File: src/rtl/alu_seq_pkg.sv
// Shared types and constants for the alu_seq instruction sequencer.
// The instruction word layout and the ctrl encodings live here so every file agrees on them.
package alu_seq_pkg;

    localparam int WIDTH        = 8;
    localparam int IWIDTH       = 8;
    localparam int SOURCES      = 4;
    localparam int CHOICE_WIDTH = $clog2(SOURCES);
    localparam int ADDR_WIDTH   = 8;
    localparam int PC_WIDTH     = 6;
    localparam int STACK_DEPTH  = 4;
    localparam int INSTR_WIDTH  = 41;

    localparam int OP_MSB    = 40;
    localparam int OP_LSB    = 33;
    localparam int SRC1C_MSB = 32;
    localparam int SRC1C_LSB = 31;
    localparam int SRC2C_MSB = 30;
    localparam int SRC2C_LSB = 29;
    localparam int DESTC_MSB = 28;
    localparam int DESTC_LSB = 27;
    localparam int CTRL_MSB  = 26;
    localparam int CTRL_LSB  = 24;
    localparam int SRC1_MSB  = 23;
    localparam int SRC1_LSB  = 16;
    localparam int SRC2_MSB  = 15;
    localparam int SRC2_LSB  = 8;
    localparam int DEST_MSB  = 7;
    localparam int DEST_LSB  = 0;

    // dest_choice value the datapath treats as "write nothing"
    localparam logic [CHOICE_WIDTH-1:0] DEST_NONE = {CHOICE_WIDTH{1'b1}};

    localparam logic [2:0] CTRL_EXEC = 3'b000;
    localparam logic [2:0] CTRL_JMP  = 3'b001;
    localparam logic [2:0] CTRL_JZ   = 3'b010;
    localparam logic [2:0] CTRL_JNZ  = 3'b011;
    localparam logic [2:0] CTRL_CALL = 3'b100;
    localparam logic [2:0] CTRL_RET  = 3'b101;
    localparam logic [2:0] CTRL_HALT = 3'b110;
    localparam logic [2:0] CTRL_NOP  = 3'b111;

    typedef enum logic [2:0] {
        IDLE,
        FETCH,
        DECODE,
        EXEC,
        HALT,
        FAULT
    } state_t;

endpackage

File: src/rtl/alu_seq_if.sv
// Bundle of the sequencer's control, instruction-fetch and datapath-control signals.
// The master modport is the sequencer; the slave modport is memory plus datapath.
interface alu_seq_if;
    import alu_seq_pkg::*;

    logic                    start;
    logic [PC_WIDTH-1:0]     imem_addr;
    logic                    imem_req;
    logic                    imem_valid;
    logic [INSTR_WIDTH-1:0]  imem_data;
    logic [IWIDTH-1:0]       op_code;
    logic [ADDR_WIDTH-1:0]   source1;
    logic [ADDR_WIDTH-1:0]   source2;
    logic [ADDR_WIDTH-1:0]   destination;
    logic [CHOICE_WIDTH-1:0] source1_choice;
    logic [CHOICE_WIDTH-1:0] source2_choice;
    logic [CHOICE_WIDTH-1:0] dest_choice;
    logic                    push;
    logic                    pop;
    logic [PC_WIDTH-1:0]     instr_addr;
    logic                    zero_flag;
    logic                    flag_rst;
    logic                    busy;
    logic                    halted;
    logic                    fault;

    modport master (
        input  start, imem_valid, imem_data, zero_flag,
        output imem_addr, imem_req, op_code, source1, source2, destination,
               source1_choice, source2_choice, dest_choice, push, pop,
               instr_addr, flag_rst, busy, halted, fault
    );

    modport slave (
        output start, imem_valid, imem_data, zero_flag,
        input  imem_addr, imem_req, op_code, source1, source2, destination,
               source1_choice, source2_choice, dest_choice, push, pop,
               instr_addr, flag_rst, busy, halted, fault
    );

endinterface

File: src/rtl/alu_seq_ret_stack.sv
// Return-address stack for CALL/RET: DEPTH entries of WIDTH bits, with full/empty status.
// The caller must not push when full or pop when empty.
module ret_stack #(
    parameter int DEPTH = 4,
    parameter int WIDTH = 6
) (
    input  logic             clk,
    input  logic             rst,
    input  logic             push,
    input  logic             pop,
    input  logic [WIDTH-1:0] push_data,
    output logic [WIDTH-1:0] top_data,
    output logic             full,
    output logic             empty
);
    localparam int PTR_WIDTH = $clog2(DEPTH + 1);
    localparam int IDX_WIDTH = $clog2(DEPTH);

    logic [WIDTH-1:0]     mem [DEPTH];
    logic [PTR_WIDTH-1:0] sp;
    logic [IDX_WIDTH-1:0] wr_idx;
    logic [IDX_WIDTH-1:0] top_idx;

    assign wr_idx   = sp[IDX_WIDTH-1:0];
    assign top_idx  = wr_idx - IDX_WIDTH'(1);
    assign top_data = mem[top_idx];
    assign full     = (sp == PTR_WIDTH'(DEPTH));
    assign empty    = (sp == '0);

    always_ff @(posedge clk or negedge rst) begin
        if (!rst) begin
            sp <= '0;
            for (int i = 0; i < DEPTH; i++) begin
                mem[i] <= '0;
            end
        end else if (push && !full) begin
            mem[wr_idx] <= push_data;
            sp          <= sp + PTR_WIDTH'(1);
        end else if (pop && !empty) begin
            sp <= sp - PTR_WIDTH'(1);
        end
    end

endmodule

File: src/rtl/alu_seq.sv
// Instruction sequencer: fetches 41-bit words, presents their fields to the datapath over
// DECODE/EXEC, and resolves jumps, calls, returns, halt and fault.
module alu_seq
    import alu_seq_pkg::*;
(
    input logic       clk,
    input logic       rst,
    alu_seq_if.master bus
);
    state_t                  state, state_next;
    logic [PC_WIDTH-1:0]     pc, pc_next, pc_inc, jump_pc, ret_addr;
    logic [INSTR_WIDTH-1:0]  ir;
    logic [2:0]              ctrl;
    logic [ADDR_WIDTH-1:0]   ir_dest;
    logic                    flag_rst_q;
    logic                    stack_push, stack_pop, stack_full, stack_empty;

    assign ctrl    = ir[CTRL_MSB:CTRL_LSB];
    assign ir_dest = ir[DEST_MSB:DEST_LSB];
    assign jump_pc = ir_dest[PC_WIDTH-1:0];
    assign pc_inc  = pc + PC_WIDTH'(1);

    assign bus.push       = stack_push;
    assign bus.pop        = stack_pop;
    assign bus.instr_addr = pc;
    assign bus.flag_rst   = flag_rst_q;

    ret_stack #(
        .DEPTH (STACK_DEPTH),
        .WIDTH (PC_WIDTH)
    ) u_ret_stack (
        .clk       (clk),
        .rst       (rst),
        .push      (stack_push),
        .pop       (stack_pop),
        .push_data (pc_inc),
        .top_data  (ret_addr),
        .full      (stack_full),
        .empty     (stack_empty)
    );

    // flag_rst rests high in reset and pulses for the first FETCH cycle after a restart from HALT
    always_ff @(posedge clk or negedge rst) begin
        if (!rst) begin
            state      <= IDLE;
            pc         <= '0;
            ir         <= '0;
            flag_rst_q <= 1'b1;
        end else begin
            state      <= state_next;
            pc         <= pc_next;
            flag_rst_q <= (state == HALT) && bus.start;
            if (state == FETCH && bus.imem_valid) begin
                ir <= bus.imem_data;
            end
        end
    end

    always_comb begin
        state_next         = state;
        pc_next            = pc;
        stack_push         = 1'b0;
        stack_pop          = 1'b0;
        bus.imem_req       = 1'b0;
        bus.imem_addr      = '0;
        bus.op_code        = '0;
        bus.source1        = '0;
        bus.source2        = '0;
        bus.destination    = '0;
        bus.source1_choice = '0;
        bus.source2_choice = '0;
        bus.dest_choice    = DEST_NONE;
        bus.busy           = 1'b0;
        bus.halted         = 1'b0;
        bus.fault          = 1'b0;

        if (state == DECODE || state == EXEC) begin
            bus.op_code        = ir[OP_MSB:OP_LSB];
            bus.source1        = ir[SRC1_MSB:SRC1_LSB];
            bus.source2        = ir[SRC2_MSB:SRC2_LSB];
            bus.destination    = ir_dest;
            bus.source1_choice = ir[SRC1C_MSB:SRC1C_LSB];
            bus.source2_choice = ir[SRC2C_MSB:SRC2C_LSB];
        end

        case (state)
            IDLE: begin
                if (bus.start) state_next = FETCH;
            end
            FETCH: begin
                bus.busy      = 1'b1;
                bus.imem_req  = 1'b1;
                bus.imem_addr = pc;
                if (bus.imem_valid) state_next = DECODE;
            end
            DECODE: begin
                bus.busy   = 1'b1;
                state_next = EXEC;
            end
            EXEC: begin
                bus.busy   = 1'b1;
                state_next = FETCH;
                pc_next    = pc_inc;
                case (ctrl)
                    CTRL_EXEC: bus.dest_choice = ir[DESTC_MSB:DESTC_LSB];
                    CTRL_JMP:  pc_next = jump_pc;
                    CTRL_JZ:   if (bus.zero_flag)  pc_next = jump_pc;
                    CTRL_JNZ:  if (!bus.zero_flag) pc_next = jump_pc;
                    CTRL_CALL: begin
                        if (stack_full) begin
                            state_next = FAULT;
                            pc_next    = pc;
                        end else begin
                            stack_push = 1'b1;
                            pc_next    = jump_pc;
                        end
                    end
                    CTRL_RET: begin
                        if (stack_empty) begin
                            state_next = FAULT;
                            pc_next    = pc;
                        end else begin
                            stack_pop = 1'b1;
                            pc_next   = ret_addr;
                        end
                    end
                    CTRL_HALT: state_next = HALT;
                    default: ;
                endcase
            end
            HALT: begin
                bus.halted = 1'b1;
                if (bus.start) begin
                    pc_next    = '0;
                    state_next = FETCH;
                end
            end
            FAULT: begin
                bus.fault = 1'b1;
            end
            default: state_next = IDLE;
        endcase
    end

endmodule

File: src/flat_wrapper.sv
// flat-port wrapper written by rule: the top's interface ports become plain ports
module alu_seq_flat import alu_seq_pkg::*;
  (clk, rst, bus_start, bus_imem_valid, bus_imem_data, bus_zero_flag, bus_imem_addr, bus_imem_req, bus_op_code, bus_source1, bus_source2, bus_destination, bus_source1_choice, bus_source2_choice, bus_dest_choice, bus_push, bus_pop, bus_instr_addr, bus_flag_rst, bus_busy, bus_halted, bus_fault);
  alu_seq_if bus_i ();
  input logic clk;
  input logic rst;
  input wire logic [$bits(bus_i.start)-1:0] bus_start;
  input wire logic [$bits(bus_i.imem_valid)-1:0] bus_imem_valid;
  input wire logic [$bits(bus_i.imem_data)-1:0] bus_imem_data;
  input wire logic [$bits(bus_i.zero_flag)-1:0] bus_zero_flag;
  output wire logic [$bits(bus_i.imem_addr)-1:0] bus_imem_addr;
  output wire logic [$bits(bus_i.imem_req)-1:0] bus_imem_req;
  output wire logic [$bits(bus_i.op_code)-1:0] bus_op_code;
  output wire logic [$bits(bus_i.source1)-1:0] bus_source1;
  output wire logic [$bits(bus_i.source2)-1:0] bus_source2;
  output wire logic [$bits(bus_i.destination)-1:0] bus_destination;
  output wire logic [$bits(bus_i.source1_choice)-1:0] bus_source1_choice;
  output wire logic [$bits(bus_i.source2_choice)-1:0] bus_source2_choice;
  output wire logic [$bits(bus_i.dest_choice)-1:0] bus_dest_choice;
  output wire logic [$bits(bus_i.push)-1:0] bus_push;
  output wire logic [$bits(bus_i.pop)-1:0] bus_pop;
  output wire logic [$bits(bus_i.instr_addr)-1:0] bus_instr_addr;
  output wire logic [$bits(bus_i.flag_rst)-1:0] bus_flag_rst;
  output wire logic [$bits(bus_i.busy)-1:0] bus_busy;
  output wire logic [$bits(bus_i.halted)-1:0] bus_halted;
  output wire logic [$bits(bus_i.fault)-1:0] bus_fault;
  assign bus_i.start = bus_start;
  assign bus_i.imem_valid = bus_imem_valid;
  assign bus_i.imem_data = bus_imem_data;
  assign bus_i.zero_flag = bus_zero_flag;
  assign bus_imem_addr = bus_i.imem_addr;
  assign bus_imem_req = bus_i.imem_req;
  assign bus_op_code = bus_i.op_code;
  assign bus_source1 = bus_i.source1;
  assign bus_source2 = bus_i.source2;
  assign bus_destination = bus_i.destination;
  assign bus_source1_choice = bus_i.source1_choice;
  assign bus_source2_choice = bus_i.source2_choice;
  assign bus_dest_choice = bus_i.dest_choice;
  assign bus_push = bus_i.push;
  assign bus_pop = bus_i.pop;
  assign bus_instr_addr = bus_i.instr_addr;
  assign bus_flag_rst = bus_i.flag_rst;
  assign bus_busy = bus_i.busy;
  assign bus_halted = bus_i.halted;
  assign bus_fault = bus_i.fault;
  alu_seq u_core (.clk(clk), .rst(rst), .bus(bus_i));
endmodule
File: config.mk
export PLATFORM = asap7
export DESIGN_NAME = alu_seq_flat
export DESIGN_NICKNAME = d
export VERILOG_FILES = /design/src/rtl/alu_seq_pkg.sv /design/src/rtl/alu_seq_if.sv /design/src/rtl/alu_seq_ret_stack.sv /design/src/rtl/alu_seq.sv /design/src/flat_wrapper.sv
export SDC_FILE = /design/constraint.sdc
export NUM_CORES = 1
export LEC_CHECK = 0
export BUFFER_PORTS_ARGS = -buffer_cell BUFx2_ASAP7_75t_R
export CAP_MARGIN = 0
export CORE_MARGIN = 2
export CORE_UTILIZATION = 40
export CORNER = WC
export CTS_CLUSTER_DIAMETER = 20
export DETAILED_ROUTE_END_ITERATION = 8
export PLACE_DENSITY = 0.67
export SYNTH_ARGS = -nofsm -noshare
export SYNTH_HDL_FRONTEND = slang
export SYNTH_HIERARCHICAL = 1
export SYNTH_MINIMUM_KEEP_SIZE = 0
export SYNTH_SLANG_ARGS = --single-unit
File: constraint.sdc
# times in ps, capacitances in fF
create_clock -name clk -period 580 [get_ports clk]
set_input_delay 0 -clock clk [delete_from_list [all_inputs] [get_ports clk]]
set_output_delay 0 -clock clk [all_outputs]
set_load 5 [all_outputs]
# Word level (Yosys, flattened, before mapping)
# Index checks and enable logic that the tools add are counted.
# word_totals
elab_cells	93
reg_bits	78
# classes
n_lt_le_gt_ge	3
n_addsub	4
reduce_logical	17
eq_ne	17
muxes	40
bitwise_logic	3
# ops
op	n
two-way mux 6 bit	9
two-way mux 8 bit	4
case mux 6 bit (5 select lines)	1
bitwise mux 24 bit	1
equality test 3 bit (second input constant)	6
two-way mux 3 bit	6
case mux 3 bit (5 select lines)	1
binary-select mux 6 bit (select 2 bit)	1
demux 6 bit (select 2 bit)	1
equality test 3 x 2 -> 1 bit (second input constant)	4
case mux 6 bit (2 select lines)	1
two-way mux 1 bit	10
logical NOT 3 bit	3
case mux 3 bit (3 select lines)	1
two-way mux 2 bit	4
adder 6 x 1 -> 6 bit (second input constant)	1
equality test 3 x 1 -> 1 bit (second input constant)	2
greater-or-equal comparator 3 bit (second input constant)	2
!= test 3 bit (second input constant)	2
inverter 2 -> 3 bit	2
logical AND 1 bit	5
!= test 2 bit (second input constant)	2
AND reduction 4 bit	1
nonzero test 2 bit	2
other kinds (11)	12

# Longest topological paths before layout
# Gate-level depths: netlist (run 1).
# logic_depth
word_depth	8
mapped_depth	10
depth_no_buf	7

# Modules after synthesis
# Netlist (run 1), hierarchy kept.
# by_module_without_submodules
mod	cells_each	area_each_um2	seq_area_each_um2	instances
alu_seq	289	41.174	19.333	1
ret_stack	163	22.293	10.235	1

# Worst setup path after synthesis (run 1)
# No wires, ideal clock.
# synth_path
kind	reg2reg
from	register u_core.state[0]
to	register u_core.u_ret_stack.sp[2]
slack_ps	63.3
t_required_ps	568.8
setup_time_ps	11.2
stages_incl_launch_ff	8
period_less_slack_ps	516.7
arrival_ps	505.5
cell_sequence	DFFASRHQNx1 INVx1 AND3x1 AND3x1 INVx1 OR4x1 OA211x2 BUFx2
# synth_between
elab_chain_len	4
# synth_rtl
element	line_no	source
start, declared	alu_seq.sv:10	state_t state, state_next;
start signal, assigned	alu_seq.sv:50	state <= state_next;
equality test 3 x 2 -> 1 bit *	alu_seq.sv:86	case (state)
two-way mux 1 bit *	alu_seq.sv:86	
net bus_push	flat_wrapper.sv:20	output wire logic [$bits(bus_i.push)-1:0] bus_push;
logical AND 1 bit *	alu_seq_ret_stack.sv:36	end else if (push && !full) begin
two-way mux 3 bit or nonzero test 2 bit (tied branches)	-	
end signal, assigned	alu_seq_ret_stack.sv:38	sp <= sp + PTR_WIDTH'(1);
end signal, assigned	alu_seq_ret_stack.sv:40	sp <= sp - PTR_WIDTH'(1);
end, declared	alu_seq_ret_stack.sv:20	logic [PTR_WIDTH-1:0] sp;
# Mark *: on every way through the listed nets, which the timed path passes. The rest lies on a longest branch.
# A chain may end at the register's enable or synchronous reset.

# Worst setup path after layout (run 1)
# layout_path
from	register u_core.state[0]
to	output port bus_push
# layout_between
elab_chain_len	2
# layout_rtl
element	line_no
equality test 3 x 2 -> 1 bit	alu_seq.sv:86
two-way mux 1 bit	alu_seq.sv:86
end, declared	flat_wrapper.sv:20
# Every way passes these cells.

==> reports/metrics.cfg, run 1 <==
[timing]
tightest_slew_ps = 254
hold_ws_ps = 6.78
rsz0062_at_grt = no
fmax_mhz = 1880
relSlewSlack = 0.207
setup_viol = 0
skew_ps = 6.43
report.final.slew_viol_count = 0
hold_violations = 0
fin_crit_sh = 0.917
tns_ps = 0
fin_ws_ps = 48.0
min_period_ps = 532

[detailed_routing]
wl_per_cell_um = 1.87
routed_wl_um = 1590
drc = 0
dr.first_iter.drc_count = 193
drt-pass1-iter-count = 4
final_antenna_net_count = 0
vias = 5362
vias_per_cell = 6.29

[clocking]
htree_levels = 3
cts_tree = built
clkSinkCount = 78
clock_latency_ps = 94
cts_buffers = 9
cts-root-buf = BUFx4
cts_buffer_depth = 2
clk_pin_slew_ps = 40

[die]
ioPinCount = 103
die_x_um = 16.6
fp.dieH_um = 16.6
initial_core_util = 0.408
die-area_um2 = 275
rows = 46
core-area_um2 = 156

[finish]
antenna_cells = 0
num-nets-final = 801
drive_above_1_share = 0.428
area_delta_synth_final_pct = 36.4
final_util = 0.556
stdcell_area_um2 = 86.6

[hold_path]
min_path_type = in -> reg
hold_depth = 5

[grt]
grt_usage = 0.0698
grt_pass1_vias = 5054
grt_max_degree = 52
grt_pass1_wl_um = 2540
grt_overflow = 0

[synth]
synth-seq-cells = 78
yosys_warnings = 34
netlist_instances = 452
avgSynthCellArea_um2 = 0.140
synth_area_um2 = 63.5
synth.distinct_cells = 36
ys_seq_area_frac = 0.466

[place]
pre_cts_ws_ps = 50.5
placed_area_um2 = 74.6
io_buffer_count = 102
dp_hpwl_um = 1110
place.gp.congestion = 0.564

[critical_path]
reg2reg_depth = 7
cp.arrival_ps = 532
start_kind = register
crit_type = reg -> out
worstPathRequired_ps = 580
crit_path_end_kind = primary output
path_max_fanout = 11
ff2ff_setup_slack_ps = 72

[power]
power_leakage_uw = 0.896
p_per_area_mw_per_mm2 = 8700
ir_drop_uv = 2450

[outcome]
status = finished clean

[flow_run]
drv_cap = 0

[final cells by class]
class / count / area, um^2
Fill cell: 755 / 69.0
Sequential cell: 78 / 29.6
Multi-Input combinational cell: 293 / 28.5
Timing Repair Buffer: 248 / 18.2
Tie cell: 78 / 3.41
Tap cell: 92 / 2.68
Inverter: 47 / 2.20
Clock buffer: 13 / 1.71
Clock inverter: 3 / 0.262
[cells by family (layout without fill, tap and decap cells)]
kind of cell / after synthesis / count (layout) / share of synthesized area
other cells: 2 / 78 / 0.00138
buf+inv: 79 / 311 / 0.0839
simple gates: 171 / 171 / 0.244
compound gates: 117 / 117 / 0.192
xor+xnor: 5 / 5 / 0.0126
flops: 78 / 78 / 0.466
[synth_stat cells, drive strengths merged]
master,n,area [um^2]
INV,47,2.20
DFFASRHQN,78,29.6
AND4,15,1.57
XNOR2,4,0.642
AND3,26,2.27
AO22,1,0.131
AO32,3,0.350
BUF,32,3.12
OA211,10,1.17
OR4,11,1.15
AO211,2,0.467
TIEHI,2,0.0875
OR3,5,0.452
AO221,1,0.146
XOR2,1,0.160
AO21,78,6.82
OA221,1,0.233
AO222,1,0.175
AO33,1,0.146
NOR2,77,6.79
OR2,2,0.175
AND2,15,1.31
OAI22,4,0.583
AOI221,4,0.816
NAND2,20,1.75
OA21,10,1.02
AOI22,1,0.146
[registers in the layout (all words and copies together) (netlist names)]
signal / count
u_core/state: 3
u_core/ir: 41
u_core/bus.flag_rst: 1
u_core/u_ret_stack/mem: 24
u_core/u_ret_stack/sp: 3
u_core/bus.instr_addr: 6
[final timing paths]
path                                                        end                                 start
setup / recovery                                       bus_push           u_core/state[0]$_DFFE_PN0P_
hold / removal                        u_core/ir[22]$_DFFE_PN0P_                     bus_imem_data[22]
setup reg to reg           u_core/u_ret_stack/sp[0]$_DFFE_PN0P_           u_core/state[0]$_DFFE_PN0P_
hold reg to reg            u_core/bus.instr_addr[3]$_DFFE_PN0P_  u_core/bus.instr_addr[3]$_DFFE_PN0P_
max in group asynchronous         u_core/bus.flag_rst$_DFF_PN1_                                   rst
min in group asynchronous             u_core/ir[34]$_DFFE_PN0P_                                   rst
[cell usage in the layout, fill, tap and decap left out, types with 9 or more instances in the layout]
cell type and n:
INVx1 41, BUFx2 243, NOR2x1 76, OA211x2 10
NAND2x1 20, DFFASRHQNx1 78, AO21x1 78, OA21x2 10
AND4x1 12, BUFx4 9, AND2x2 15, TIEHIx1 78
OR4x1 9, AND3x1 25
[report_power, final]
| part | internal (uW) | switching [uW] | total [uW] | leakage, uW |
|---|---|---|---|---|
| combinational | 190 | 228 | 419 | 0.689 |
| clock | 45.4 | 44.2 | 89.6 | 0.0351 |
| sequential | 194 | 50.2 | 244 | 0.172 |
[layer usage]
layer / wire length, um / vias up / GRT usage
M1: - / 2048 / -
M2: 571 / 2884 / 0.147
M3: 746 / 379 / 0.134
M4: 226 / 49 / 0.0444
M5: 50 / 2 / 0.0168
M6: 0 / 0 / 0
M7: 0 / - / 0
[stage by stage]
| stage | instances | total power [uW] |
|---|---|---|
| floorplan | 528 | 559 |
| global placement | 699 | 613 |
| detailed placement | 699 | 617 |
| CTS | 850 | 750 |
| global route | 852 | 783 |
| finish | 852 | 753 |
[critical path, stage by stage (launching register included)]
cell	delay, ps
DFFASRHQNx1	126
INVx1	46
AND3x1	70
AND3x2	77
BUFx2	62
BUFx2	55
[repair_timing]
action / 4_1_cts / 5_1_grt
hold endpoints to repair: 77 / 0
hold buffers: 135 / 0
setup buffers: 0 / 2
endpoints found under the setup margin: 0 / 1
gates resized for setup: 0 / 1
(Power assumes the default switching activity.)
==> run 2: changes to the inputs <==
--- a/config.mk
+++ b/config.mk
@@ -13,6 +13,7 @@
 export CTS_CLUSTER_DIAMETER = 20
 export DETAILED_ROUTE_END_ITERATION = 8
 export PLACE_DENSITY = 0.67
+export RECOVER_POWER = 25
 export SYNTH_ARGS = -nofsm -noshare
 export SYNTH_HDL_FRONTEND = slang
 export SYNTH_HIERARCHICAL = 1
==> run 2 against run 1 <==
Against the previous run:
- the flow now finishes with violations (max-slew violations)
- global-route usage unchanged
- combinational power is essentially flat
- maximum frequency shrank 0.23%
- critical path depth stayed put
- sequential share of layout area hardly changed
- setup slack got worse by 1.2 ps
- die area stayed put
- flip-flop and latch count did not move
- via count is 0.73% higher
- power barely moved
- wire length fell by 0.19%
- utilization hardly changed
==> reports/metrics.cfg, run 2 (same netlist as run 1, synthesis figures left out) <==
[die]
die_x_um = 16.6  ; unchanged
rows = 46  ; unchanged
ioPinCount = 103  ; unchanged
initial_core_util = 0.408  ; unchanged
core-area_um2 = 156  ; unchanged
fp.dieH_um = 16.6  ; unchanged
die-area_um2 = 275  ; unchanged

[timing]
fmax_mhz = 1880  ; -0.23%
setup_viol = 0  ; unchanged
skew_ps = 6.41  ; -0.0190 ps
fin_crit_sh = 0.919  ; +0.00207
hold_ws_ps = 6.76  ; -0.0189 ps
tns_ps = 0  ; unchanged
rsz0062_at_grt = no
tightest_slew_ps = 339  ; +85.4 ps
relSlewSlack = -0.0598  ; -0.267
report.final.slew_viol_count = 52  ; +52
fin_ws_ps = 46.8  ; -1.20 ps
min_period_ps = 533  ; +1.20 ps
hold_violations = 0  ; unchanged

[finish]
largest_reg_flops = 41  ; unchanged
fill_cells = 755  ; unchanged
area_delta_synth_final_pct = 36.3  ; about the same
largest-register = u_core/ir
register_area_um2 = 29.6  ; unchanged
stdcell_area_um2 = 86.5  ; about the same
final_common_cell = BUFx2
layout_common_cells = 245 x BUFx2, 78 x AO21x1, 78 x DFFASRHQNx1, 78 x TIEHIx1, 76 x NOR2x1
multi_input_area_um2 = 28.5  ; unchanged
num-nets-final = 801  ; unchanged
drive_above_1_share = 0.428  ; unchanged
antenna_cells = 0  ; unchanged

[clocking]
clock_latency_ps = 94  ; about the same
htree_levels = 3  ; unchanged
cts_buffers = 9  ; unchanged
cts_buffer_depth = 2  ; unchanged
clkSinkCount = 78  ; unchanged
clk_pin_slew_ps = 40  ; about the same
cts-root-buf = BUFx4
cts_tree = built

[critical_path]
crit_path_cell_trace = INVx1, AND3x1, AND3x2, BUFx2, BUFx2
cp.arrival_ps = 533  ; about the same
crit_path_end_kind = primary output
crit_family = buffers and inverters
crit_buf_inv = 3  ; unchanged
critPathMostFrequentCell = BUFx2
path_max_fanout = 11  ; unchanged
crit_path_top_delay_cell = DFFASRHQNx1
start_kind = register
crit_type = reg -> out
worstPathRequired_ps = 580  ; about the same
cp_slowest_stage_delay_ps = 126  ; about the same

[grt]
grt_pass1_vias = 5054  ; unchanged
grt_max_degree = 52  ; unchanged
grt_overflow = 0  ; unchanged
grt_pass1_wl_um = 2540  ; unchanged
grt_usage = 0.0698  ; unchanged

[hold_path]
min_path_type = in -> reg

[detailed_routing]
drc = 0  ; unchanged
drt-pass1-iter-count = 4  ; unchanged
routed_wl_um = 1590  ; -0.19%
wl_m2_um = 568  ; -0.53%
dr.first_iter.drc_count = 161  ; -17%
m3_length_um = 742  ; -0.54%
wl_per_cell_um = 1.87  ; -0.19%
vias_per_cell = 6.34  ; +0.73%
wl_m4_um = 228  ; +0.88%
final_antenna_net_count = 0  ; unchanged
vias = 5401  ; +0.73%

[place]
place.gp.congestion = 0.564  ; unchanged
placed_area_um2 = 74.6  ; unchanged
pre_cts_ws_ps = 50.5  ; unchanged
dp_hpwl_um = 1110  ; unchanged
io_buffer_count = 102  ; unchanged

[outcome]
status = complete, but fails checks
violations = max-slew violations

[flow_run]
drv_cap = 0  ; unchanged

[power]
p_per_area_mw_per_mm2 = 8700  ; about the same
switching_share = 0.428  ; about the same
clock_power_share = 0.119  ; about the same
ir_drop_uv = 2450  ; +0.20%
p_int_uw = 430  ; about the same
combPwrFrac = 0.556  ; about the same
seq_power_share = 0.325  ; about the same
p_switching_uw = 322  ; -0.10%
fin_total_pwr_uw = 753  ; about the same
power_leakage_uw = 0.894  ; -0.18%

run 2: cell count changes in the layout (fill, tap and decap cells not counted):
cell	before	now
BUFx5	1	0
BUFx2	243	245
BUFx3	3	2
run 2: final cells by class:
cell class	instances	area share
repair buffers	248	0.210
multi-input cells	293	0.329
clock inverters	3	0.00303
well taps	92	0.0310
flip-flops and latches	78	0.342
tie cells	78	0.0394
inverters	47	0.0254
clock buffers	13	0.0197
run 2: final timing paths:
path	start	end	slack [ps]	cells after the start
worst max-delay path	u_core/state[0]$_DFFE_PN0P_	bus_push	47	5
worst min-delay path	bus_imem_data[22]	u_core/ir[22]$_DFFE_PN0P_	7	5
worst max register to register	u_core/state[0]$_DFFE_PN0P_	u_core/u_ret_stack/sp[0]$_DFFE_PN0P_	70	7
worst min register to register	u_core/bus.instr_addr[3]$_DFFE_PN0P_	u_core/bus.instr_addr[3]$_DFFE_PN0P_	92	1
max in group asynchronous	rst	u_core/ir[7]$_DFFE_PN0P_	429	5
min in group asynchronous	rst	u_core/u_ret_stack/mem[20]$_DFFE_PN0P_	33	5
run 2: timing repair:
| action | CTS | global route |
|---|---|---|
| hold buffers | 135 | 0 |
| resized for setup | 0 | 1 |
| setup endpoints to repair | 0 | 1 |
| endpoints found under the hold margin | 77 | 0 |
| setup buffers | 0 | 2 |
run 2: power groups by stage:
stage               sequential [uW]  clock (uW)  combinational (uW)
floorplan                       237           0                 322
global placement                246           0                 367
detailed placement              247           0                 370
CTS                             244        90.7                 415
global route                    248        95.0                 440
finish                          244        89.7                 419
run 2: metrics by stage:
stage,cells,util
after floorplan,528,-
after global placement,699,0.479
after detailed placement,699,0.479
after CTS,850,0.555
after global routing,852,0.556
final,852,0.556
run 2: layer usage:
layer,vias up,track usage
M6,0,0
M2,2917,0.147
M7,-,0
M5,2,0.0168
M3,382,0.134
M4,52,0.0444
M1,2048,-
run 2: worst reg2reg max path, stage delays in order, from the launching register on:
cell and delay [ps]:
DFFASRHQNx1 126, INVx1 47, AND3x1 70, AND3x2 77, BUFx2 62, AND2x2 41
AO221x1 28, OA21x2 31
==> run 3: changes to the inputs <==
--- a/config.mk
+++ b/config.mk
@@ -16,6 +16,4 @@
 export RECOVER_POWER = 25
 export SYNTH_ARGS = -nofsm -noshare
 export SYNTH_HDL_FRONTEND = slang
-export SYNTH_HIERARCHICAL = 1
-export SYNTH_MINIMUM_KEEP_SIZE = 0
 export SYNTH_SLANG_ARGS = --single-unit
==> run 3 against run 2 <==
Against the previous run:
- the flow now finishes without violations
- combinational power up 5%
- via count down 5.8%
- global-route usage up 0.12 points
- setup slack worse by 23 ps
- worst hold slack better by 1.1 ps
- cell count down 3.3%
- wire length down 2.0%
- power up 2.0%
- sequential share of layout area up 0.82 points
- clock skew up 0.18 ps
- die area down 2.0%
- critical endpoint is now bus_source1[3]
- largest power group unchanged
==> reports/metrics.cfg, run 3 <==
[critical_path]
ff2ff_setup_slack_ps = 82  ; +12 ps
crit_path_end_kind = primary output
worstPathRequired_ps = 580  ; about the same
crit_type = reg -> out
cp.arrival_ps = 556  ; +23 ps
reg2reg_depth = 6  ; -1
worst_r2r_endpoint = u_core.ir[39]$_DFFE_PN0P_
reg2reg_from = u_core.state[0]$_DFFE_PN0P_
path_max_fanout = 30  ; +19
start_kind = register

[detailed_routing]
vias = 5086  ; -5.8%
wl_per_cell_um = 1.89  ; +1.3%
m3_length_um = 766  ; +3.2%
final_antenna_net_count = 0  ; unchanged
wl_m2_um = 516  ; -9.2%
wl_m4_um = 187  ; -18%
vias_per_cell = 6.17  ; -2.6%
drc = 0  ; unchanged
routed_wl_um = 1560  ; -2.0%
drt-pass1-iter-count = 4  ; unchanged
dr.first_iter.drc_count = 163  ; +1.2%

[hold_path]
hold_depth = 5  ; unchanged
hp-start = bus_imem_valid
holdPathEnd = u_core.state[0]$_DFFE_PN0P_
min_path_type = in -> reg

[timing]
fmax_mhz = 1800  ; -4.1%
hold_violations = 0  ; unchanged
tightest_slew_ps = 290  ; -48.7 ps
setup_viol = 0  ; unchanged
hold_ws_ps = 7.82  ; +1.06 ps
min_period_ps = 556  ; +23.1 ps
tns_ps = 0  ; unchanged
skew_ps = 6.59  ; +0.177 ps
fin_crit_sh = 0.959  ; +0.0398
rsz0062_at_grt = no
relSlewSlack = 0.0924  ; +0.152
report.final.slew_viol_count = 0  ; -100%

[place]
dp_cells = 674  ; -3.6%
place.gp.congestion = 0.586  ; +3.8%
dp_hpwl_um = 1080  ; -2.7%
placed_area_um2 = 73.0  ; -2.2%
io_buffer_count = 102  ; unchanged

[synth]
synthArstFlopShare = 1.00  ; unchanged
netlist_instances = 428  ; -5.3%
synth_most_common_cell = DFFASRHQNx1
ys_seq_area_frac = 0.479  ; +0.0126
ys.flop_type = DFFASRHQNx1
synth_area_um2 = 61.8  ; -2.6%
synth_top_area_share = 0.479  ; +0.0126
yosys_warnings = 1  ; -97%
avgSynthCellArea_um2 = 0.144  ; +2.8%
synth_common_cells = 78 x DFFASRHQNx1, 77 x NOR2x1, 58 x AO21x1
synth.distinct_cells = 37  ; +2.8%
post-synth-top-area-cell = DFFASRHQNx1
synth-seq-cells = 78  ; unchanged
netlist_top_cells_area = DFFASRHQNx1 48%, NOR2x1 11%, AO21x1 8.2%

[die]
die-area_um2 = 270  ; -2.0%
fp.dieH_um = 16.4  ; -1.0%
rows = 45  ; -2.2%
initial_core_util = 0.411  ; +0.00337
ioPinCount = 103  ; unchanged
core-area_um2 = 150  ; -3.4%
die_x_um = 16.4  ; -1.0%

[finish]
largest-register = u_core.ir
instances_no_fill = 824  ; -3.3%
num-nets-final = 775  ; -3.2%
drive_above_1_share = 0.450  ; +0.0220
area_delta_synth_final_pct = 36.7
final_util = 0.562  ; +0.00631
largest_reg_flops = 41  ; unchanged
final_common_cell = BUFx2
layout_common_cells = 242 x BUFx2, 78 x DFFASRHQNx1, 78 x TIEHIx1
stdcell_area_um2 = 84.5  ; -2.3%
antenna_cells = 0  ; unchanged

[power]
power_leakage_uw = 0.869  ; -2.8%
ir_drop_uv = 2420  ; -1.1%
p_per_area_mw_per_mm2 = 9090  ; +4.5%

[outcome]
status = finished clean

[clocking]
cts_buffers = 9  ; unchanged
htree_levels = 3  ; unchanged
cts_tree = built
clock_latency_ps = 94  ; about the same
clkSinkCount = 78  ; unchanged
cts-root-buf = BUFx4
post-cts-setup-buffers = 0  ; unchanged
clk_pin_slew_ps = 38  ; -2 ps
cts_buffer_depth = 2  ; unchanged

[grt]
grt_overflow = 0  ; unchanged
grt_max_degree = 81  ; +56%
grt_pass1_wl_um = 2440  ; -3.8%
grt_pass1_vias = 4714  ; -6.7%
grt_usage = 0.0709  ; +0.00118

[flow_run]
drv_cap = 0  ; unchanged

-- run 3: changes by cell type in the layout (fill, tap and decap cells not counted), moves of 5 or more --
cell,delta
OA21x2,+17
AO222x2,+5
AO21x1,-20
NAND2x1,+19
OR4x1,-8
AND4x1,-12
INVx1,-7
-- run 3: timing repair --
item,in CTS,in global routing
endpoints found under the hold margin,86,0
endpoints found under the setup margin,0,5
hold buffers,134,0
-- run 3: how the worst max path moves through the flow --
stage,cells past startpoint,endpoint,slack (ps),from
2_1_floorplan,6,u_core.u_ret_stack.sp[2]$_DFFE_PN0P_,171,u_core.ir[26]$_DFFE_PN0P_
3_3_place_gp,6,u_core.bus.instr_addr[2]$_DFFE_PN0P_,139,u_core.u_ret_stack.sp[1]$_DFFE_PN0P_
3_5_place_dp,5,u_core.u_ret_stack.mem[4]$_DFFE_PN0P_,132,u_core.ir[24]$_DFFE_PN0P_
4_1_cts,5,bus_source1_choice[0],31,u_core.state[1]$_DFFE_PN0P_
5_1_grt,5,bus_source1[3],4,u_core.state[1]$_DFFE_PN0P_
6_report,5,bus_source1[3],24,u_core.state[1]$_DFFE_PN0P_
-- run 3: power by group --
part | internal [uW] | switching, uW | total (uW)
clock network | 37.4 | 44.8 | 82.2
logic | 207 | 231 | 438
registers | 193 | 54.4 | 247
total | 437 | 330 | 768
-- run 3: critical path, stage by stage (launching register included) --
cell	delay, ps
DFFASRHQNx1	133
INVx2	58
NAND2x1	54
BUFx4	99
NOR2x1	42
BUFx2	53
-- run 3: logic make-up after synthesis --
logic type / synth area share
AND/OR/NAND/NOR: 0.243
AO/OA/AOI/OAI: 0.184
flip-flops: 0.479
buffers and inverters: 0.0727
XOR/XNOR: 0.0212
other: 0.000708
-- run 3: layout make-up --
| cell class | instances | area (um^2) |
|---|---|---|
| inverter | 35 | 1.55 |
| fill | 755 | 65.8 |
| timing repair buffer | 243 | 17.9 |
| tap | 90 | 2.62 |
| clock inverter | 3 | 0.321 |
| clock buffer | 13 | 1.44 |
| sequential | 78 | 29.6 |
| multi-input combinational | 284 | 27.7 |
| tie | 78 | 3.41 |
-- run 3: layer usage --
layer	share of wire	track usage	up-vias
M1	-	-	1931
M2	0.33	0.143	2775
M3	0.49	0.139	301
M4	0.12	0.0395	79
M5	0.056	0.0266	0
M6	0	0	0
M7	0	0	-
-- run 3: per-stage QoR --
stage,power (uW),setup WS (ps)
global placement,627,139
CTS,766,31.3
floorplan,571,171
global route,797,4.39
finish,768,23.7
detailed placement,632,132
